<file path="config.mk">
export PLATFORM = asap7
export DESIGN_NAME = dog_sprite_render_flat
export DESIGN_NICKNAME = d
export VERILOG_FILES = /design/src/rtl/vga_pkg.sv /design/src/rtl/dog_sprite_render_if.sv /design/src/rtl/dog_sprite_rom.sv /design/src/rtl/dog_sprite_render.sv /design/src/flat_wrapper.sv
export SDC_FILE = /design/constraint.sdc
export NUM_CORES = 1
export LEC_CHECK = 0
export BUFFER_PORTS_ARGS = -buffer_cell BUFx2_ASAP7_75t_R
export CAP_MARGIN = 20
export CORE_MARGIN = 2.5
export CORE_UTILIZATION = 25
export CORNER = WC
export DETAILED_ROUTE_END_ITERATION = 8
export GPL_TIMING_DRIVEN = 0
export PLACE_DENSITY_LB_ADDON = 0.3
export SLEW_MARGIN = 20
export SYNTH_ARGS = -nofsm -noshare
export SYNTH_HDL_FRONTEND = slang
export SYNTH_SLANG_ARGS = --single-unit
</file>
<file path="constraint.sdc">
# times in ps, capacitances in fF
create_clock -name pixel_clk -period 800 [get_ports pixel_clk]
set_input_delay 160 -clock pixel_clk [delete_from_list [all_inputs] [get_ports pixel_clk]]
set_output_delay 160 -clock pixel_clk [all_outputs]
set_load 3 [all_outputs]
</file>
<file path="src/rtl/vga_pkg.sv">
// vga_pkg: shared 640x480@60 timing constants, pixel format and the sprite ROM contents.
package vga_pkg;
  localparam int H_VIS  = 640;
  localparam int H_FP   = 16;
  localparam int H_SYNC = 96;
  localparam int H_BP   = 48;
  localparam int H_TOT  = H_VIS + H_FP + H_SYNC + H_BP;
  localparam int V_VIS  = 480;
  localparam int V_FP   = 10;
  localparam int V_SYNC = 2;
  localparam int V_BP   = 33;
  localparam int V_TOT  = V_VIS + V_FP + V_SYNC + V_BP;
  localparam int RGB_W  = 12;
  localparam int ACT_W  = 3;
  localparam int ADDR_W = 15;
  localparam logic [RGB_W-1:0] KEY_COLOR_DEF = 12'hF0F;
  // Address-derived sprite art: each animation frame is the {dy,dx} index with
  // the frame number folded into the top bits, which places a few key-colour
  // (transparent) pixels in every frame.
  function automatic logic [RGB_W-1:0] rom_word(input logic [ADDR_W-1:0] a);
    return a[11:0] ^ {a[14:12], 9'd0};
  endfunction
endpackage

</file>
<file path="src/rtl/dog_sprite_render_if.sv">
// dog_sprite_render_if: controller inputs (run, ActionSel, DogPos_x/y) and display outputs
// (hsync, vsync, de, rgb, frame_tick). slave = renderer side, master = controller/display side.
interface dog_sprite_render_if;
  import vga_pkg::*;
  logic             run;
  logic [ACT_W-1:0] ActionSel;
  logic [9:0]       DogPos_x;
  logic [8:0]       DogPos_y;
  logic             hsync;
  logic             vsync;
  logic             de;
  logic [RGB_W-1:0] rgb;
  logic             frame_tick;
  modport master (output run, ActionSel, DogPos_x, DogPos_y,
                  input  hsync, vsync, de, rgb, frame_tick);
  modport slave  (input  run, ActionSel, DogPos_x, DogPos_y,
                  output hsync, vsync, de, rgb, frame_tick);
endinterface

</file>
<file path="src/rtl/dog_sprite_rom.sv">
// dog_sprite_rom: synchronous sprite ROM, 1-cycle read latency.
// Ports: clk, i_addr {act,dy,dx} (15b), o_data RGB444 (12b).
module dog_sprite_rom
  import vga_pkg::*;
(
  input  logic              clk,
  input  logic [ADDR_W-1:0] i_addr,
  output logic [RGB_W-1:0]  o_data
);
  always_ff @(posedge clk) o_data <= rom_word(i_addr);
endmodule

</file>
<file path="src/rtl/dog_sprite_render.sv">
// dog_sprite_render: VGA timing generator compositing a 64x64 sprite over a flat background.
// Ports: pixel_clk, reset (async active-low), bus (slave modport: controller inputs, display outputs).
// Pipeline: S0 counters, S1 hit/address/flags + ROM read, S2 colour mux and output registers.
module dog_sprite_render
  import vga_pkg::*;
#(
  parameter int               SPRITE_W  = 64,
  parameter int               SPRITE_H  = 64,
  parameter logic [RGB_W-1:0] BG_COLOR  = 12'h036,
  parameter logic [RGB_W-1:0] KEY_COLOR = KEY_COLOR_DEF,
  parameter int HVIS = H_VIS, HFP = H_FP, HSW = H_SYNC, HBP = H_BP,
  parameter int VVIS = V_VIS, VFP = V_FP, VSW = V_SYNC, VBP = V_BP
) (
  input  logic pixel_clk,
  input  logic reset,
  dog_sprite_render_if.slave bus
);
  localparam int HT = HVIS + HFP + HSW + HBP;
  localparam int VT = VVIS + VFP + VSW + VBP;
  logic [9:0]       r_h, r_v;
  logic             r_run;
  logic [ACT_W-1:0] r_act;
  logic [9:0]       r_px;
  logic [8:0]       r_py;
  logic             r_hit1, r_vis1, r_hs1, r_vs1, r_tick1;
  logic             r_hsync, r_vsync, r_de, r_tick;
  logic [RGB_W-1:0] r_rgb;
  logic [RGB_W-1:0] w_rom;
  logic [10:0]      w_dx, w_dy;
  logic             w_tick, w_vis, w_hit, w_hs, w_vs;
  assign w_tick = r_h == '0 && r_v == 10'(VVIS);
  // A negative difference wraps to >= 1024, so the range checks below also reject
  // pixels left of / above the sprite; the visibility term clips right/bottom.
  assign w_dx  = {1'b0, r_h} - {1'b0, r_px};
  assign w_dy  = {1'b0, r_v} - {2'b0, r_py};
  assign w_vis = r_h < 10'(HVIS) && r_v < 10'(VVIS);
  assign w_hit = r_run && w_vis && w_dx < 11'(SPRITE_W) && w_dy < 11'(SPRITE_H);
  assign w_hs  = !(r_h >= 10'(HVIS + HFP) && r_h < 10'(HVIS + HFP + HSW));
  assign w_vs  = !(r_v >= 10'(VVIS + VFP) && r_v < 10'(VVIS + VFP + VSW));
  dog_sprite_rom u_rom (
    .clk    (pixel_clk),
    .i_addr ({r_act, w_dy[5:0], w_dx[5:0]}),
    .o_data (w_rom)
  );
  always_ff @(posedge pixel_clk or negedge reset)
    if (!reset) begin
      r_h <= '0;
      r_v <= '0;
    end else begin
      r_h <= r_h == 10'(HT - 1) ? '0 : r_h + 1'b1;
      if (r_h == 10'(HT - 1)) r_v <= r_v == 10'(VT - 1) ? '0 : r_v + 1'b1;
    end
  // Shadow copies change only at the start of vertical blank, so a frame never tears.
  always_ff @(posedge pixel_clk or negedge reset)
    if (!reset) begin
      r_run <= 1'b0;
      r_act <= '0;
      r_px  <= '0;
      r_py  <= '0;
    end else if (w_tick) begin
      r_run <= bus.run;
      r_act <= bus.ActionSel;
      r_px  <= bus.DogPos_x;
      r_py  <= bus.DogPos_y;
    end
  always_ff @(posedge pixel_clk or negedge reset)
    if (!reset) begin
      {r_hit1, r_vis1, r_tick1} <= '0;
      {r_hs1, r_vs1}            <= 2'b11;
      {r_de, r_tick}            <= '0;
      {r_hsync, r_vsync}        <= 2'b11;
      r_rgb                     <= '0;
    end else begin
      r_hit1  <= w_hit;
      r_vis1  <= w_vis;
      r_hs1   <= w_hs;
      r_vs1   <= w_vs;
      r_tick1 <= w_tick;
      r_hsync <= r_hs1;
      r_vsync <= r_vs1;
      r_de    <= r_vis1;
      r_tick  <= r_tick1;
      r_rgb   <= !r_vis1 ? '0 : (r_hit1 && w_rom != KEY_COLOR) ? w_rom : BG_COLOR;
    end
  assign bus.hsync      = r_hsync;
  assign bus.vsync      = r_vsync;
  assign bus.de         = r_de;
  assign bus.rgb        = r_rgb;
  assign bus.frame_tick = r_tick;
endmodule

</file>
<file path="src/flat_wrapper.sv">
// flat-port wrapper written by rule: the top's interface ports become plain ports
module dog_sprite_render_flat import vga_pkg::*;
#(
  parameter int               SPRITE_W  = 64,
  parameter int               SPRITE_H  = 64,
  parameter logic [RGB_W-1:0] BG_COLOR  = 12'h036,
  parameter logic [RGB_W-1:0] KEY_COLOR = KEY_COLOR_DEF,
  parameter int HVIS = H_VIS, HFP = H_FP, HSW = H_SYNC, HBP = H_BP,
  parameter int VVIS = V_VIS, VFP = V_FP, VSW = V_SYNC, VBP = V_BP
)
  (pixel_clk, reset, bus_run, bus_ActionSel, bus_DogPos_x, bus_DogPos_y, bus_hsync, bus_vsync, bus_de, bus_rgb, bus_frame_tick);
  dog_sprite_render_if bus_i ();
  input  logic pixel_clk;
  input  logic reset;
  input wire logic [$bits(bus_i.run)-1:0] bus_run;
  input wire logic [$bits(bus_i.ActionSel)-1:0] bus_ActionSel;
  input wire logic [$bits(bus_i.DogPos_x)-1:0] bus_DogPos_x;
  input wire logic [$bits(bus_i.DogPos_y)-1:0] bus_DogPos_y;
  output wire logic [$bits(bus_i.hsync)-1:0] bus_hsync;
  output wire logic [$bits(bus_i.vsync)-1:0] bus_vsync;
  output wire logic [$bits(bus_i.de)-1:0] bus_de;
  output wire logic [$bits(bus_i.rgb)-1:0] bus_rgb;
  output wire logic [$bits(bus_i.frame_tick)-1:0] bus_frame_tick;
  assign bus_i.run = bus_run;
  assign bus_i.ActionSel = bus_ActionSel;
  assign bus_i.DogPos_x = bus_DogPos_x;
  assign bus_i.DogPos_y = bus_DogPos_y;
  assign bus_hsync = bus_i.hsync;
  assign bus_vsync = bus_i.vsync;
  assign bus_de = bus_i.de;
  assign bus_rgb = bus_i.rgb;
  assign bus_frame_tick = bus_i.frame_tick;
  dog_sprite_render #(.SPRITE_W(SPRITE_W), .SPRITE_H(SPRITE_H), .BG_COLOR(BG_COLOR), .KEY_COLOR(KEY_COLOR), .HVIS(HVIS), .HFP(HFP), .HSW(HSW), .HBP(HBP), .VVIS(VVIS), .VFP(VFP), .VSW(VSW), .VBP(VBP)) u_core (.pixel_clk(pixel_clk), .reset(reset), .bus(bus_i));
endmodule
</file>
; ---- Word-level counts from Yosys, hierarchy flattened
; Index checks and enable logic that the tools add are counted.
[word_totals]
register_bits = 76
out_inout_bits = 16
elab_cells = 49
[op_classes]
n_addsub = 4
order_cmp = 8
eq_ne = 4
muxes = 4
bitwise = 1
n_reduce_logical = 11
[op_table]
columns = operator, count
row1 = 12-bit two-way mux, 2
row2 = "11-bit by 7-bit less-than comparator with 1-bit output, second input constant", 2
row3 = "10-bit by 1-bit adder with 10-bit output, second input constant", 2
row4 = "10-bit == test, second input constant", 2
row5 = "10-bit less-than comparator, second input constant", 2
row6 = "10-bit by 9-bit less-than comparator with 1-bit output, second input constant", 2
row7 = 10-bit two-way mux, 2
row8 = "12-bit != test, second input constant", 1
row9 = 12-bit bitwise XOR, 1
row10 = 10-bit by 10-bit subtractor with 11-bit output, 1
row11 = 10-bit by 9-bit subtractor with 11-bit output, 1
row12 = "10-bit by 9-bit == test with 1-bit output, second input constant", 1
row13 = "10-bit greater-or-equal comparator, second input constant", 1
row14 = "10-bit by 9-bit greater-or-equal comparator with 1-bit output, second input constant", 1
row15 = 10-bit logical NOT, 1
row16 = 1-bit logical AND, 8
row17 = 1-bit logical NOT, 2

; ---- Longest topological paths before layout
; Gate-level depths: netlist of run 1.
[logic_depth]
ltp_word = 5
ltp_mapped = 17
mapped_depth_nobuf = 17

; ---- Hierarchy
; From an unflattened synthesis of run 1, not the netlist that was laid out.
[unflattened]
cells_unflattened = 410
hier_area_um2 = 59.647
[modules_own_cells]
columns = mod, instances, cells_per_inst, area_per_inst_um2, seq_area_each_um2
row1 = dog_sprite_render, 1, 383, 55.098, 24.261
row2 = dog_sprite_rom, 1, 27, 4.549, 3.499

; ---- Worst setup path after synthesis of run 1
; OpenSTA, ideal clock, no wires.
[synth_path]
path_kind = register to register
start = register u_core.r_v[0]
end = register u_core.r_hit1
setup_ps = 36.8
t_arrival_ps = 820.6
path_slack_ps = -57.4
path_stages_with_launch = 17
n_path_buf = 0
period_less_slack_ps = 857.4
path_cell_list = DFFASRHQNx1 AND2x2 FAx1 INVx1 MAJx2 MAJx2 MAJx2 MAJx2 MAJx2 MAJx2 FAx1 AOI211x1 AND4x1 OA211x2 AND4x1 AND5x1 AND5x1
[synth_via]
elab_chain_cells = 5
[synth_rtl]
columns = element, line
row1 = "start, declared", dog_sprite_render.sv:20  ; logic [9:0] r_h, r_v;
row2 = "start signal, assigned", dog_sprite_render.sv:51  ; if (r_h == 10'(HT - 1)) r_v <= r_v == 10'(VT - 1) ? '0 : r_v + 1'b1;
row3 = "parallel branches: the longest is 4 deep, another holds 10-bit by 9-bit subtractor with 11-bit output", --
row4 = 1-bit logical AND (*), dog_sprite_render.sv:37  ; assign w_hit = r_run && w_vis && w_dx < 11'(SPRITE_W) && w_dy < 11'(SPRITE_H);
row5 = via u_core.w_hit, dog_sprite_render.sv:30  ; logic w_tick, w_vis, w_hit, w_hs, w_vs;
row6 = "end signal, assigned", dog_sprite_render.sv:74  ; r_hit1 <= w_hit;
row7 = "end, declared", dog_sprite_render.sv:25  ; logic r_hit1, r_vis1, r_hs1, r_vs1, r_tick1;
; Mark *: on every way through the listed nets, which the timed path passes.
; A chain may end at the register's enable or synchronous reset.

; ---- Final worst setup path of run 1
[layout_path]
start = register u_core.r_py[0]
end = register u_core.r_hit1
[layout_via]
elab_chain_cells = 3
[layout_rtl]
columns = element, line
row1 = "start, declared", dog_sprite_render.sv:24  ; logic [8:0] r_py;
row2 = "start signal, assigned", dog_sprite_render.sv:64  ; r_py <= bus.DogPos_y;
row3 = 10-bit by 9-bit subtractor with 11-bit output, dog_sprite_render.sv:35  ; assign w_dy = {1'b0, r_v} - {2'b0, r_py};
row4 = 11-bit by 7-bit less-than comparator with 1-bit output, dog_sprite_render.sv:37
row5 = 1-bit logical AND, dog_sprite_render.sv:37
row6 = via u_core.w_hit, dog_sprite_render.sv:30
; The timed path passes the listed nets, and every way through them passes these cells.

==> flow_summary.toml, run 1 <==
[synthesis]
synth_top_area_share_pct = 41.8
synth_area_um2 = 58.0
synth.most_common_cell = "DFFASRHQNx1"
synth_async_sr_flop_share_pct = 84.2
synth_seq_cells = 76
synthTopCellsByArea = "DFFASRHQNx1 42%, XNOR2x2 7.2%, DFFHQNx1 6.0%"
avgSynthCellArea_um2 = 0.152
ys_types = 32
synthTopCellsByCount = "64 x DFFASRHQNx1, 58 x INVx1, 26 x XNOR2x2"
yosysSeqAreaShare_pct = 47.9
synthFlopType = "DFFASRHQNx1"
synth_cells = 381
yosysWarnings = 1
yosysTopAreaCell = "DFFASRHQNx1"

[placement]
io_buffers = 40
dp_hpwl_um = 895
gp_congestion = 0.539
placed_cells_incl_taps = 596

[global_route]
overflow = 0
grt_max_degree = 26
track_usage_pct = 3.53
use_m4_pct = 1.36
grt_util_m3_pct = 6.22
grt_pass1_vias = 3582
grt_use_m2_pct = 8.24
grt_pass1_wl_um = 1850
gr-max-usage-layer = "M2"

[clock_network]
cts-resized-gates = 0
cts_tree = "built"
cts_sinks = 76
clockBufferDepth = 2
clk_pin_slew_ps = 35
cts_root_buffer = "BUFx4"
clk-insertion-delay-late_ps = 93
htreeDepth = 3
cts_buffers = 9

[timing]
rsz0062_at_grt = "true"
tns_ps = -51.4
holdWs_ps = 67.5
setup_viol_count_final = 1
fin_crit_ps = 851
post-route-period-util_pct = 106
worst_pin_slew_ps = 112
fmax_mhz = 1170
final.setup.worst_slack_ps = -51.4
hold_violations = 0
fin_worst_skew_ps = 6.24
drv_slew = 0
slew_headroom_pct = 65.1

[pwr]
power_density_nw_per_um2 = 1900
ir_drop_mv = 0.483
leakagePower_uw = 0.844
total_power_uw = 133
net-switching-power_uw = 34.4
combPwrFrac_pct = 5.2
clockPowerShare_pct = 50.8
sw_frac_of_total_pct = 25.8
p_int_uw = 98.1
p_seq_share_pct = 44.0

[finish]
regArea_um2 = 27.8
drive_gt1_share_pct = 40.6
final_cells = 620
areaGrowthSynthToFinish_pct = 21.1
multi_input_area_um2 = 26.3
nNetsFinal = 534
n_antenna_cell = 0
fill_cells = 1073

[worst_setup_path]
crit_path_max_fanout = 2
worst_path_most_repeated_cell = "MAJx2"
crit_arrival_ps = 912
worstSetupEndpointType = "flop"
critPathBufInv = 2
crit_slowest_cell = "DFFASRHQNx1"
cp.required_ps = 861
cp_cell_sequence = "INVx1, AND2x2, FAx1, INVx1, MAJx2, MAJx2, MAJx2, MAJx2, MAJx2, MAJx2, FAx1, AOI211x1, AND4x1, OA211x2, AND4x1, AND5x1, AND5x1"
cpLargestDelayFamily = "adder cells"
slowest_delay_ps = 94
crit_type = "reg2reg"
start_kind = "flop"

[routing]
avgRoutedWirePerCell_um = 1.87
drtIter0Drc = 81
detail-route-antenna-nets = 0
finalWirelength_um = 1160
via_per_inst = 5.93
via_count = 3674
route.detailed.drc = 0
drtPass1Iterations = 4

[floorplan]
dieArea_um2 = 409
dieHeight_um = 20.2
start_util_pct = 25.7
num_io_pins = 41
core_area_um2 = 225
core.rowCount = 55
die_w_um = 20.2

[status]
violations = "negative setup slack"
status = "finished with violations"

[hold_path]
min_path_type = "reg2reg"

[run]
drv_cap = 0
[metrics by stage]
step	util (%)	worst slack, ps	cell area (um2)
3_3_place_gp	29.7	-106	66.9
6_report	31.2	-51.4	70.2
3_5_place_dp	30.0	-101	67.6
2_1_floorplan	-	-54.5	60.8
5_1_grt	31.2	-79.9	70.2
4_1_cts	31.1	-64.2	70.0
[routing by layer]
layer	wire (um)	share of wire (%)
M6	0	0
M5	57	4.9
M2	491	42
M4	101	8.7
M7	0	0
M3	510	44
[sequential cells by signal, summed over array words and instances (netlist names)]
| name | cells |
|---|---|
| u_core.bus.de | 1 |
| u_core.bus.frame_tick | 1 |
| u_core.bus.hsync | 1 |
| u_core.bus.rgb | 12 |
| u_core.bus.vsync | 1 |
| u_core.r_act | 3 |
| u_core.r_h | 10 |
| u_core.r_hit1 | 1 |
| u_core.r_hs1 | 1 |
| u_core.r_px | 10 |
| u_core.r_py | 9 |
| u_core.r_run | 1 |
| u_core.r_tick1 | 1 |
| u_core.r_v | 10 |
| u_core.r_vis1 | 1 |
| u_core.r_vs1 | 1 |
| u_core.u_rom.o_data | 12 |
[area by class of cell]
type,instances,area share (%)
inverter,58,3.61
clock buffer,15,2.82
sequential,76,39.5
timing repair buffer,50,5.94
clock inverter,1,0.145
multi-input combinational,227,37.4
tap,110,4.57
tie,64,3.99
buffer,19,1.97
[cell usage in the layout (no fill, tap or decap), types with 6 or more instances in the layout]
master        n
DFFASRHQNx1  64
AND3x1        8
OR3x1        10
AND2x2       13
TIEHIx1      64
BUFx2        69
MAJx2        14
BUFx4        10
OAI21x1       6
INVx1        58
OR2x2        21
NOR2x1       10
AOI21x1       6
AO21x1        6
OR4x1         9
XOR2x2       16
NAND2x1      20
AND4x1        6
AND5x1        8
XNOR2x2      26
OA21x2       24
DFFHQNx1     12
[worst register-to-register path, stage by stage, from the launching register on]
cell and delay, ps:
DFFASRHQNx1 94, INVx1 22, AND2x2 36, FAx1 32
INVx1 27, MAJx2 45, MAJx2 45, MAJx2 43
MAJx2 47, MAJx2 44, MAJx2 43, FAx1 71
AOI211x1 28, AND4x1 46, OA211x2 39, AND4x1 41
AND5x1 57, AND5x1 60
[cells by family (layout without fill, tap and decap cells)]
kind of cell / after synthesis / count (layout) / synth area share, %
AND/OR/NAND/NOR: 110 / 110 / 17.6
buffers and inverters: 77 / 143 / 6.76
flip-flops: 76 / 76 / 47.9
AO/OA/AOI/OAI: 57 / 57 / 11.5
XOR/XNOR: 42 / 42 / 11.6
adder cells (fa/ha/maj): 18 / 18 / 4.57
other: 1 / 64 / 0.0754
[what timing repair did]
item / in CTS / in global routing
hold endpoints to repair: 0 / 0
setup buffers: 5 / 3
hold buffers: 0 / 0
pin swaps: 7 / 5
endpoints found under the setup margin: 1 / 1
[final timing paths]
path,startpoint,end,slack [ps],depth (start not counted)
min in group asynchronous,reset,u_core.bus.rgb[2]$_DFF_PN0_,71,1
max reg2reg,u_core.r_py[0]$_DFFE_PN0P_,u_core.r_hit1$_DFF_PN0_,-51,17
min reg2reg,u_core.r_tick1$_DFF_PN0_,u_core.bus.frame_tick$_DFF_PN0_,67,1
min,u_core.r_tick1$_DFF_PN0_,u_core.bus.frame_tick$_DFF_PN0_,67,1
max in group asynchronous,reset,u_core.r_vs1$_DFF_PN1_,590,3
max,u_core.r_py[0]$_DFFE_PN0P_,u_core.r_hit1$_DFF_PN0_,-51,17
[power groups by stage]
| stage | registers [uW] | logic [uW] | clock network [uW] |
|---|---|---|---|
| 3_5_place_dp | 60.6 | 6.93 | 0 |
| 3_3_place_gp | 60.7 | 6.08 | 0 |
| 2_1_floorplan | 60.6 | 2.88 | 0 |
| 6_report | 58.7 | 6.92 | 67.7 |
| 4_1_cts | 58.7 | 6.96 | 69.4 |
| 5_1_grt | 58.6 | 7.42 | 72.3 |
Note: power is estimated with default switching activity, not from simulation.
==> run 2, diff against run 1 <==
- CORE_MARGIN: 2.5 -> 1
==> run 2 against run 1 <==
  * The flow still finishes with violations (negative setup slack)
  * Worst hold slack worse by 0.23 ps
  * Highest routed layer unchanged
  * Core utilization is 0.80 points lower
  * Final cell count is 0.16% lower
  * Critical endpoint unchanged
  * Non-clock buffer count is 3 lower
  * First-iteration DRC count is 3.7% lower
  * Largest power group is now sequential cells
  * Power is 8.1% lower
  * Worst setup slack better by 3.7 ps
==> flow_summary.toml, run 2 (synthesis gave the netlist of run 1 again) <==
[status]
status = "finished with violations"
violations = "negative setup slack"

[worst_setup_path]
start_kind = "flop"
worstSetupEndpointType = "flop"
crit_path_max_fanout = 2
crit_arrival_ps = 909
cp.required_ps = 861
crit_type = "reg2reg"
reg2regPathDepth = 17

[floorplan]
start_util_pct = 25.3
core.rowCount = 56
die_w_um = 17.2
dieArea_um2 = 297
core_area_um2 = 229
num_io_pins = 41
dieHeight_um = 17.2

[clock_network]
clk_pin_slew_ps = 35
htreeDepth = 3
cts_buffers = 9
cts_sinks = 76
clockBufferDepth = 2
clk-insertion-delay-late_ps = 94
cts_root_buffer = "BUFx4"
cts_tree = "built"

[finish]
n_antenna_cell = 0
nNetsFinal = 531
final_common_cell = "BUFx2"
final_cells = 619
fill_cells = 1084
finalCoreUtilization_pct = 30.4
areaGrowthSynthToFinish_pct = 20.1
drive_gt1_share_pct = 40.2
final_cell_mix = "65 x BUFx2, 64 x DFFASRHQNx1, 64 x TIEHIx1, 58 x INVx1, 26 x XNOR2x2"

[timing]
worst_pin_slew_ps = 107
post-route-period-util_pct = 106
drv_slew = 0
hold_violations = 0
final.setup.worst_slack_ps = -47.7
setup_viol_count_final = 1
slew_headroom_pct = 66.5
fin_worst_skew_ps = 6.15
rsz0062_at_grt = "true"
fin_crit_ps = 848
fmax_mhz = 1180

[pwr]
total_power_uw = 123
power_density_nw_per_um2 = 1760
ir_drop_mv = 0.536
leakagePower_uw = 0.827

[global_route]
grt_use_m2_pct = 11.2
use_m4_pct = 1.46
overflow = 0
grt_pass1_vias = 3423
grt_pass1_wl_um = 1730
grt_max_degree = 26
grt_util_m3_pct = 8.39
track_usage_pct = 4.61
gr-max-usage-layer = "M2"

[placement]
placed_cells_incl_taps = 598
gp_congestion = 0.560
io_buffers = 40
dp_hpwl_um = 834

[routing]
via_per_inst = 5.90
finalWirelength_um = 1080
via_count = 3653
detail-route-antenna-nets = 0
drtIter0Drc = 78
avgRoutedWirePerCell_um = 1.74
route.detailed.drc = 0
drtPass1Iterations = 3

[hold_path]
hold_depth = 1
min_path_type = "reg2reg"

[run]
drv_cap = 0
-- run 2: cell types whose count changed in the layout (fill, tap and decap cells not counted), sizes merged --
cell,before,now
BUF,84,80
INV,59,60
-- run 2: metrics by stage --
stage | cell area [um2] | setup TNS (ps) | setup slack, ps | hold slack, ps
after global placement | 67.0 | -106 | -106 | 68.8
final | 69.7 | -47.7 | -47.7 | 67.2
after detailed placement | 67.6 | -110 | -110 | 67.9
after global routing | 69.7 | -79.2 | -79.2 | 64.0
after floorplan | 60.8 | -54.5 | -54.5 | 66.9
after CTS | 69.7 | -53.6 | -53.6 | 67.4
-- run 2: path summary, 6_finish.rpt --
check	startpoint	end	slack, ps
worst min-delay path	u_core.r_tick1$_DFF_PN0_	u_core.bus.frame_tick$_DFF_PN0_	67
max in group asynchronous	reset	u_core.r_vs1$_DFF_PN1_	589
worst max register to register	u_core.r_py[0]$_DFFE_PN0P_	u_core.r_hit1$_DFF_PN0_	-48
worst max-delay path	u_core.r_py[0]$_DFFE_PN0P_	u_core.r_hit1$_DFF_PN0_	-48
worst min register to register	u_core.r_tick1$_DFF_PN0_	u_core.bus.frame_tick$_DFF_PN0_	67
min in group asynchronous	reset	u_core.bus.rgb[2]$_DFF_PN0_	70
-- run 2: worst max-delay path, stage by stage (launching register included) --
cell and delay (ps):
DFFASRHQNx1 93, INVx1 20, AND2x2 34, FAx1 31, INVx1 27, MAJx2 45
MAJx2 49, MAJx2 43, MAJx2 46, MAJx2 43, MAJx2 43, FAx1 68
AOI211x1 27, AND4x1 46, OA211x2 40, AND4x1 40, AND5x1 57, AND5x1 61
-- run 2: metal layers --
layer / routed length (um) / vias to the layer above
M5: 33 / 0
M2: 477 / 2058
M1: - / 1420
M4: 77 / 27
M6: 0 / 0
M3: 490 / 148
M7: 0 / -
-- run 2: area by class of cell --
cell class / instances / area, um2 / share of cell area (%)
Buffer: 19 / 1.39 / 1.99
Sequential cell: 76 / 27.8 / 39.8
Timing Repair Buffer: 47 / 3.95 / 5.67
Clock buffer: 14 / 1.50 / 2.16
Tie cell: 64 / 2.80 / 4.02
Multi-Input combinational cell: 227 / 26.3 / 37.7
Clock inverter: 2 / 0.190 / 0.272
Tap cell: 112 / 3.27 / 4.69
Inverter: 58 / 2.54 / 3.64
-- run 2: report_power, final --
group          internal (uW)  switching (uW)  total, uW
clock                   26.5            30.4       56.9
combinational           2.34            3.95       6.93
sequential              58.5          0.0140       58.7
-- run 2: timing repair --
item | CTS | global route
setup buffers | 5 | 0
pin swaps | 5 | 0
setup endpoints to repair | 1 | 1
gates resized for setup | 0 | 0
hold buffers | 0 | 0
==> run 3, diff against run 2 <==
- CAP_MARGIN: 20 -> 5
- CORE_UTILIZATION: 25 -> 54
- REMOVE_ABC_BUFFERS: not set -> 1
==> run 3 against run 2 <==
  * The flow still finishes with violations (negative setup slack)
  * Largest power group is now clock
  * Global-route usage increased by 3.4 points
  * Worst hold slack got worse by 13 ps
  * Register-to-register slack got worse by 8 ps
  * Critical path depth unchanged
  * Combinational power decreased by 4.8%
  * Highest routed layer unchanged
  * Worst setup slack got worse by 7.8 ps
  * Power increased by 2.9%
==> flow_summary.toml, run 3 (synthesis gave the netlist of run 1 again) <==
[clock_network]
clockBufferDepth = 2
cts_buffers = 9
htreeDepth = 3
ctsHoldBuffers = 0
cts_sinks = 76
cts_tree = "built"
clk-insertion-delay-late_ps = 102
clk_pin_slew_ps = 65
cts_root_buffer = "BUFx2"

[timing]
fmax_mhz = 1170
drv_slew = 0
hold_violations = 0
rsz0062_at_grt = "true"
fin_crit_ps = 856
post-route-period-util_pct = 107
final.setup.worst_slack_ps = -55.5
slew_headroom_pct = 39.0
fin_worst_skew_ps = 10.4
tns_ps = -55.5
setup_viol_count_final = 1
worst_pin_slew_ps = 195

[worst_setup_path]
start_kind = "flop"
crit_type = "reg2reg"
cp.required_ps = 872
crit_arrival_ps = 928
crit_path_max_fanout = 2
worstSetupEndpointType = "flop"

[global_route]
grt_pass1_wl_um = 1580
grt_pass1_vias = 3550
overflow = 0
grt_max_degree = 31
track_usage_pct = 8.02

[routing]
via_per_inst = 6.35
detail-route-antenna-nets = 0
wl_m2_um = 325
wl_m3_um = 490
avgRoutedWirePerCell_um = 1.63
drtPass1Iterations = 4
finalWirelength_um = 929
via_count = 3623
drtIter0Drc = 93
m4_length_um = 83
route.detailed.drc = 0

[floorplan]
core.rowCount = 38
core_area_um2 = 106
num_io_pins = 41
start_util_pct = 54.8
die_w_um = 12.4
dieArea_um2 = 153
dieHeight_um = 12.4

[pwr]
p_seq_share_pct = 46.5
power_density_nw_per_um2 = 1850
p_int_uw = 88.0
net-switching-power_uw = 37.2
ir_drop_mv = 1.62
clockPowerShare_pct = 48.3
leakagePower_uw = 0.822
combPwrFrac_pct = 5.2
sw_frac_of_total_pct = 29.5

[finish]
areaGrowthSynthToFinish_pct = 17.7
finalCoreUtilization_pct = 64.5
n_antenna_cell = 0
final_cells = 571
fin_area_um2 = 68.3
multi_input_area_um2 = 26.3
fill_cells = 561
regArea_um2 = 27.8
drive_gt1_share_pct = 38.8
nNetsFinal = 519
final_cell_mix = "64 x DFFASRHQNx1, 64 x TIEHIx1, 58 x INVx1, 56 x BUFx2, 26 x XNOR2x2"

[placement]
place_area_um2 = 65.7
io_buffers = 40
gp_congestion = 0.509
dp_hpwl_um = 715
placed_cells_incl_taps = 547
place_ws_ps = -97.4

[run]
drv_cap = 0

[hold_path]
min_path_type = "in2async"

[status]
status = "finished with violations"
violations = "negative setup slack"
run 3: final timing paths:
kind,cells after the start,to,slack [ps],startpoint
max,17,u_core.r_hit1$_DFF_PN0_,-56,u_core.r_py[0]$_DFFE_PN0P_
min,1,u_core.r_px[6]$_DFFE_PN0P_,54,reset
max reg2reg,17,u_core.r_hit1$_DFF_PN0_,-56,u_core.r_py[0]$_DFFE_PN0P_
min reg2reg,1,u_core.bus.frame_tick$_DFF_PN0_,66,u_core.r_tick1$_DFF_PN0_
max in group asynchronous,2,u_core.bus.vsync$_DFF_PN1_,640,reset
min in group pixel_clk,1,u_core.bus.frame_tick$_DFF_PN0_,66,u_core.r_tick1$_DFF_PN0_
run 3: area by class of cell:
class	instances	share of cell area, %
Multi-Input combinational cell	227	38.5
Clock buffer	12	2.07
Tap cell	76	3.24
Inverter	58	3.71
Tie cell	64	4.10
Clock inverter	4	0.918
Sequential cell	76	40.6
Timing Repair Buffer	54	6.83
run 3: timing repair:
action,4_1_cts,5_1_grt
pin swaps,9,2
setup buffers,6,2
gates resized for setup,0,0
setup endpoints to repair,1,1
run 3: power groups by stage:
stage / clock [uW] / sequential (uW) / combinational, uW
6_report: 60.8 / 58.6 / 6.60
5_1_grt: 64.4 / 58.6 / 7.06
2_1_floorplan: 0 / 60.8 / 2.67
3_5_place_dp: 0 / 60.8 / 6.55
4_1_cts: 61.4 / 58.6 / 6.57
3_3_place_gp: 0 / 60.8 / 5.72
run 3: through the flow:
stage                     power (uW)  hold WS (ps)
final                            126          54.2
after CTS                        127          49.8
after detailed placement        67.3          69.3
after floorplan                 63.4          67.2
after global placement          66.5          67.4
after global routing             130          42.4
run 3: critical path, stage by stage (launching register included):
cell	delay [ps]
DFFASRHQNx1	102
INVx1	22
AND2x2	36
FAx1	30
INVx1	29
MAJx2	48
MAJx2	48
MAJx2	43
MAJx2	47
MAJx2	44
MAJx2	43
FAx1	71
AOI211x1	28
AND4x1	46
OA211x2	39
AND4x1	40
AND5x1	54
AND5x1	55
run 3: per-layer routing:
metal  vias to the layer above  share of wire, %  track usage (%)
M3                         159                53             17.2
M7                           -                 0                0
M4                          28               8.9             2.18
M5                           0               3.2             3.24
M6                           0                 0                0
M2                        2040                35             16.6
M1                        1396                 -                -
